$ cat src/rtl/vga_pkg.sv
// Shared VGA 640x480@60 Hz timing constants and helpers, used by the timing
// controller and the pixel generator.
package vga_pkg;

    localparam int unsigned COORD_W     = 10;
    localparam int unsigned RGB_W       = 3;
    localparam int unsigned CLK_DIV_DEF = 2;

    localparam int unsigned H_VIS  = 640;
    localparam int unsigned H_FP   = 16;
    localparam int unsigned H_SYNC = 96;
    localparam int unsigned H_BP   = 48;
    localparam int unsigned V_VIS  = 480;
    localparam int unsigned V_FP   = 10;
    localparam int unsigned V_SYNC = 2;
    localparam int unsigned V_BP   = 33;

    localparam int unsigned H_TOTAL      = H_VIS + H_FP + H_SYNC + H_BP;
    localparam int unsigned V_TOTAL      = V_VIS + V_FP + V_SYNC + V_BP;
    localparam int unsigned H_SYNC_START = H_VIS + H_FP;
    localparam int unsigned H_SYNC_END   = H_SYNC_START + H_SYNC;
    localparam int unsigned V_SYNC_START = V_VIS + V_FP;
    localparam int unsigned V_SYNC_END   = V_SYNC_START + V_SYNC;

    // Half-open window test; done in 32 bits so an end bound of 1024 still works.
    function automatic logic in_range(input logic [COORD_W-1:0] v,
                                      input int unsigned lo,
                                      input int unsigned hi);
        return (32'(v) >= lo) && (32'(v) < hi);
    endfunction

endpackage

$ cat src/rtl/vga_pixel_tick.sv
// Clock divider: raises the advance strobe every CLK_DIV clocks and
// registers it as the externally visible pixel tick.
module vga_pixel_tick #(
    parameter int unsigned CLK_DIV = 2
) (
    input  logic CLK,
    input  logic RESET,
    output logic o_advance,
    output logic o_p_tick
);

    localparam int unsigned DIV_W = (CLK_DIV > 1) ? $clog2(CLK_DIV) : 1;
    localparam logic [DIV_W-1:0] DIV_LAST = DIV_W'(CLK_DIV - 1);
    localparam logic [DIV_W-1:0] DIV_ONE  = DIV_W'(1);

    logic [DIV_W-1:0] r_div_cnt;
    logic             r_p_tick;
    logic             w_advance;

    assign w_advance = (r_div_cnt == DIV_LAST);
    assign o_advance = w_advance;
    assign o_p_tick  = r_p_tick;

    // Divider count and registered tick
    always_ff @(posedge CLK) begin
        if (RESET) begin
            r_div_cnt <= {DIV_W{1'b0}};
            r_p_tick  <= 1'b0;
        end else begin
            r_p_tick  <= w_advance;
            r_div_cnt <= w_advance ? {DIV_W{1'b0}} : (r_div_cnt + DIV_ONE);
        end
    end

endmodule

$ cat src/rtl/vga_timing_controller.sv
// Raster sequencer: pixel/line counters, registered sync/blank decode and the
// frame-synchronous colour-select register for the pixel generator.
module vga_timing_controller #(
    parameter int unsigned CLK_DIV = vga_pkg::CLK_DIV_DEF,
    parameter int unsigned H_VIS   = vga_pkg::H_VIS,
    parameter int unsigned H_FP    = vga_pkg::H_FP,
    parameter int unsigned H_SYNC  = vga_pkg::H_SYNC,
    parameter int unsigned H_BP    = vga_pkg::H_BP,
    parameter int unsigned V_VIS   = vga_pkg::V_VIS,
    parameter int unsigned V_FP    = vga_pkg::V_FP,
    parameter int unsigned V_SYNC  = vga_pkg::V_SYNC,
    parameter int unsigned V_BP    = vga_pkg::V_BP
) (
    input  logic                         CLK,
    input  logic                         RESET,
    input  logic [vga_pkg::RGB_W-1:0]    sw_rgb,
    input  logic                         auto_mode,
    output logic                         p_tick,
    output logic [vga_pkg::COORD_W-1:0]  pix_x,
    output logic [vga_pkg::COORD_W-1:0]  pix_y,
    output logic                         hsync,
    output logic                         vsync,
    output logic                         video_on,
    output logic                         frame_start,
    output logic [vga_pkg::RGB_W-1:0]    ctrl_rgb
);

    import vga_pkg::*;

    localparam int unsigned H_TOTAL      = H_VIS + H_FP + H_SYNC + H_BP;
    localparam int unsigned V_TOTAL      = V_VIS + V_FP + V_SYNC + V_BP;
    localparam int unsigned H_SYNC_START = H_VIS + H_FP;
    localparam int unsigned H_SYNC_END   = H_SYNC_START + H_SYNC;
    localparam int unsigned V_SYNC_START = V_VIS + V_FP;
    localparam int unsigned V_SYNC_END   = V_SYNC_START + V_SYNC;

    localparam logic [COORD_W-1:0] H_LAST    = COORD_W'(H_TOTAL - 1);
    localparam logic [COORD_W-1:0] V_LAST    = COORD_W'(V_TOTAL - 1);
    localparam logic [COORD_W-1:0] COORD_ONE = COORD_W'(1);
    localparam logic [RGB_W-1:0]   RGB_ONE   = RGB_W'(1);

    logic                 w_advance;
    logic                 w_wrap;
    logic [COORD_W-1:0]   w_x_next;
    logic [COORD_W-1:0]   w_y_next;

    logic [COORD_W-1:0]   r_x;
    logic [COORD_W-1:0]   r_y;
    logic                 r_hsync;
    logic                 r_vsync;
    logic                 r_video_on;
    logic                 r_frame_start;
    logic [RGB_W-1:0]     r_ctrl_rgb;
    logic [RGB_W-1:0]     r_sw_meta;
    logic [RGB_W-1:0]     r_sw_sync;

    vga_pixel_tick #(
        .CLK_DIV (CLK_DIV)
    ) u_pixel_tick (
        .CLK       (CLK),
        .RESET     (RESET),
        .o_advance (w_advance),
        .o_p_tick  (p_tick)
    );

    // Next raster position; w_wrap marks the last pixel of the frame
    always_comb begin
        w_x_next = r_x;
        w_y_next = r_y;
        w_wrap   = 1'b0;
        if (r_x == H_LAST) begin
            w_x_next = {COORD_W{1'b0}};
            if (r_y == V_LAST) begin
                w_y_next = {COORD_W{1'b0}};
                w_wrap   = 1'b1;
            end else begin
                w_y_next = r_y + COORD_ONE;
            end
        end else begin
            w_x_next = r_x + COORD_ONE;
        end
    end

    // Decodes use the next position so they line up with pix_x/pix_y
    always_ff @(posedge CLK) begin
        if (RESET) begin
            r_x        <= {COORD_W{1'b0}};
            r_y        <= {COORD_W{1'b0}};
            r_hsync    <= 1'b1;
            r_vsync    <= 1'b1;
            r_video_on <= 1'b0;
        end else if (w_advance) begin
            r_x        <= w_x_next;
            r_y        <= w_y_next;
            r_hsync    <= ~in_range(w_x_next, H_SYNC_START, H_SYNC_END);
            r_vsync    <= ~in_range(w_y_next, V_SYNC_START, V_SYNC_END);
            r_video_on <= in_range(w_x_next, 0, H_VIS) && in_range(w_y_next, 0, V_VIS);
        end else begin
            r_x        <= r_x;
            r_y        <= r_y;
            r_hsync    <= r_hsync;
            r_vsync    <= r_vsync;
            r_video_on <= r_video_on;
        end
    end

    // Switch synchronizer, frame pulse and colour select (changes only at the wrap)
    always_ff @(posedge CLK) begin
        if (RESET) begin
            r_sw_meta     <= {RGB_W{1'b0}};
            r_sw_sync     <= {RGB_W{1'b0}};
            r_frame_start <= 1'b0;
            r_ctrl_rgb    <= {RGB_W{1'b0}};
        end else begin
            r_sw_meta     <= sw_rgb;
            r_sw_sync     <= r_sw_meta;
            r_frame_start <= w_advance & w_wrap;
            if (w_advance && w_wrap) begin
                r_ctrl_rgb <= auto_mode ? (r_ctrl_rgb + RGB_ONE) : r_sw_sync;
            end else begin
                r_ctrl_rgb <= r_ctrl_rgb;
            end
        end
    end

    assign pix_x       = r_x;
    assign pix_y       = r_y;
    assign hsync       = r_hsync;
    assign vsync       = r_vsync;
    assign video_on    = r_video_on;
    assign frame_start = r_frame_start;
    assign ctrl_rgb    = r_ctrl_rgb;

endmodule

$ cat config.mk
export PLATFORM = asap7
export DESIGN_NAME = vga_timing_controller
export DESIGN_NICKNAME = d
export VERILOG_FILES = /design/src/rtl/vga_pkg.sv /design/src/rtl/vga_pixel_tick.sv /design/src/rtl/vga_timing_controller.sv
export SDC_FILE = /design/constraint.sdc
export NUM_CORES = 1
export LEC_CHECK = 0
export BUFFER_PORTS_ARGS = -buffer_cell BUFx4_ASAP7_75t_R
export CAP_MARGIN = 20
export CORE_MARGIN = 0.75
export CORE_UTILIZATION = 44
export CORNER = BC
export DETAILED_ROUTE_END_ITERATION = 16
export PLACE_DENSITY = 0.66
export RECOVER_POWER = 100
export SLEW_MARGIN = 20
export SYNTH_ARGS = -nofsm -noshare
export SYNTH_HDL_FRONTEND = slang
export SYNTH_SLANG_ARGS = --single-unit
$ cat constraint.sdc
# times in ps, capacitances in fF
create_clock -name CLK -period 310 [get_ports CLK]
set_clock_uncertainty 10 [all_clocks]
set_input_delay 31 -clock CLK [delete_from_list [all_inputs] [get_ports CLK]]
set_output_delay 31 -clock CLK [all_outputs]
set_load 5 [all_outputs]
==> impl_metrics.ini <==
[outcome]
status = finished clean

[route]
wl_m2_um = 197
dr.pass1.iters = 2
wl_per_cell_um = 1.50
wl_um = 450
vias_per_cell = 6.14
drt_iter0_markers = 25
vias = 1841
drc = 0
ant_nets = 0
dr_wl_m4_um = 37
wl_m3_um = 199

[logic_synthesis]
synth.distinct_cells = 30
synth_nets = 212
ys_warn_count = 1
ys_seq_area_share_pct = 40.0
synth_area_per_cell_um2 = 0.124
postSynthCellCount = 206
synth_seq_cells = 35
syn_area_um2 = 25.5

[pwr]
peakVddDrop_mv = 2.34
p_leak_nw = 20.7
power_density_nw_per_um2 = 10500

[critical_path]
critical_path_class = register to register
crit_path_start_kind = register
crit_path_end_kind = register
crit_fanout = 10
required_ps = 328
arrival_ps = 280

[sta]
grt_setup_unrepaired = no
final.min_clock_period_ps = 262
finalSetupViolCount = 0
worst_pin_slew_ps = 74.7
post-route-period-util_pct = 84.5
hold_ws_ps = 7.02
hold_viol_final = 0
final.setup.tns_ps = 0
drv_slew = 0
fmax_mhz = 3820
maxSlewHeadroom_pct = 76.7

[global_routing]
grt_max_degree = 16
grt_pass1_vias = 1783
grt_overflow_total = 0
grtUsageTotal_pct = 7.44
grt_first_pass_wirelength_um = 767

[floorplan]
dieHeight_um = 9.12
die_area_um2 = 83.2
fp-row-count = 27
coreArea_um2 = 55.1
ioPinCount = 34
start_util_pct = 46.3
die_x_um = 9.12

[placement]
port_buffers = 33
placedInstanceArea_um2 = 30.1
place_hpwl_um = 348
gp_congestion = 0.531
placed_cells = 288

[job]
maxCapViolations = 0

[final_layout]
antenna_cells = 0
drive_gt1_share_pct = 35.0
stdcell_count = 300
final_common_cell = INVx1
syn2layout_area_growth_pct = 22.2
mostFrequentLayoutCells = INVx1, DFFHQNx1, BUFx4
fin_area_um2 = 31.2
final_net_count = 251

[clock_tree]
cts_setup_buffers = 0
root_buffer = BUFx2
clock-sinks = 35
clockBufferDepth = 2
clkTransAtPathRegs_ps = 29
clk_latency_ps = 40
cts_tree = built
numCtsBuffers = 5
cts_max_level = 2

[worst_hold_path]
worstHoldPathType = input pin to register
-- Yosys cell counts, drive strengths merged --
cell	instances	area share, %
BUF	8	2.7
DFFHQN	35	40
OR2	10	3.4
OR4	9	3.6
XOR2	1	0.63
OR5	3	1.4
NAND3	2	1.3
NAND2	6	2.1
AOI22	1	0.57
AND5	3	1.4
OAI21	12	5.5
AND3	9	3.1
AO21	8	2.7
XNOR2	4	2.5
OR3	13	4.8
AO32	6	2.7
NOR2	12	4.1
OA21	5	2.0
INV	36	6.2
OA211	5	2.3
AND2	8	2.7
AND4	6	2.5
AOI21	4	1.8
-- through the flow --
step | total power [mW] | setup WS [ps] | util [%]
after floorplan | 0.197 | 54.6 | -
after global placement | 0.204 | 55.6 | 54.6
after detailed placement | 0.204 | 53.3 | 54.6
after CTS | 0.332 | 47.9 | 56.8
after global routing | 0.338 | 39.1 | 56.6
final | 0.329 | 48.0 | 56.6
-- cells by family (layout without fill, tap and decap cells) --
kind of cell	after synthesis	count (layout)	synth area share, %
xor+xnor	5	5	3.14
flops	35	35	40.0
simple gates	81	81	30.4
compound gates	41	41	17.6
buf+inv	44	84	8.90
-- state kept, by name, summed over array words and instances, names as in the netlist --
signal and count:
ctrl_rgb 3, frame_start 1, hsync 1, pix_x 10
pix_y 10, r_sw_meta 3, r_sw_sync 3, u_pixel_tick.o_advance 1
u_pixel_tick.o_p_tick 1, video_on 1, vsync 1
-- repair_timing --
| item | in CTS | in global routing |
|---|---|---|
| gates resized for setup | 0 | 0 |
| hold buffers | 4 | 0 |
| endpoints found under the hold margin | 9 | 0 |
| setup endpoints to repair | 0 | 0 |
-- final cells by class --
class | instances | area (um^2)
Clock buffer | 6 | 0.802
Clock inverter | 2 | 0.146
Fill cell | 333 | 23.9
Inverter | 36 | 1.57
Multi-Input combinational cell | 127 | 13.1
Sequential cell | 35 | 10.2
Tap cell | 54 | 1.57
Timing Repair Buffer | 40 | 3.85
-- critical path, stage by stage (launching register included) --
cell      delay, ps
DFFHQNx1         56
OR5x2            50
OR4x1            52
OR3x1            27
AO32x1           28
AND3x1           17
AOI22x1          10
-- worst paths after layout --
check / start / end / slack (ps) / depth (start not counted)
min reg2reg: r_sw_meta[2]$_SDFF_PP0_ / r_sw_sync[2]$_SDFF_PP0_ / 24 / 1
max: pix_x[4]$_SDFFE_PP0P_ / vsync$_SDFFE_PP1P_ / 48 / 6
min: sw_rgb[1] / r_sw_meta[1]$_SDFF_PP0_ / 7 / 3
max reg2reg: pix_x[4]$_SDFFE_PP0P_ / vsync$_SDFFE_PP1P_ / 48 / 6
-- metal layers --
metal  track usage [%]  vias up  share of wire [%]
M1                   -      782                  -
M2                17.5      953                 44
M3                13.5       84                 44
M4                2.93       22                8.2
M5                2.53        0                3.3
M6                   0        0                  0
M7                   0        -                  0
-- where the power goes --
part	internal [mW]	switching, mW	leakage [nW]
Combinational	0.0108	0.0127	14.2
Clock	0.0681	0.0627	0.772
Sequential	0.172	0.00204	5.65
Total	0.251	0.0775	20.7
(Power assumes the default switching activity.)
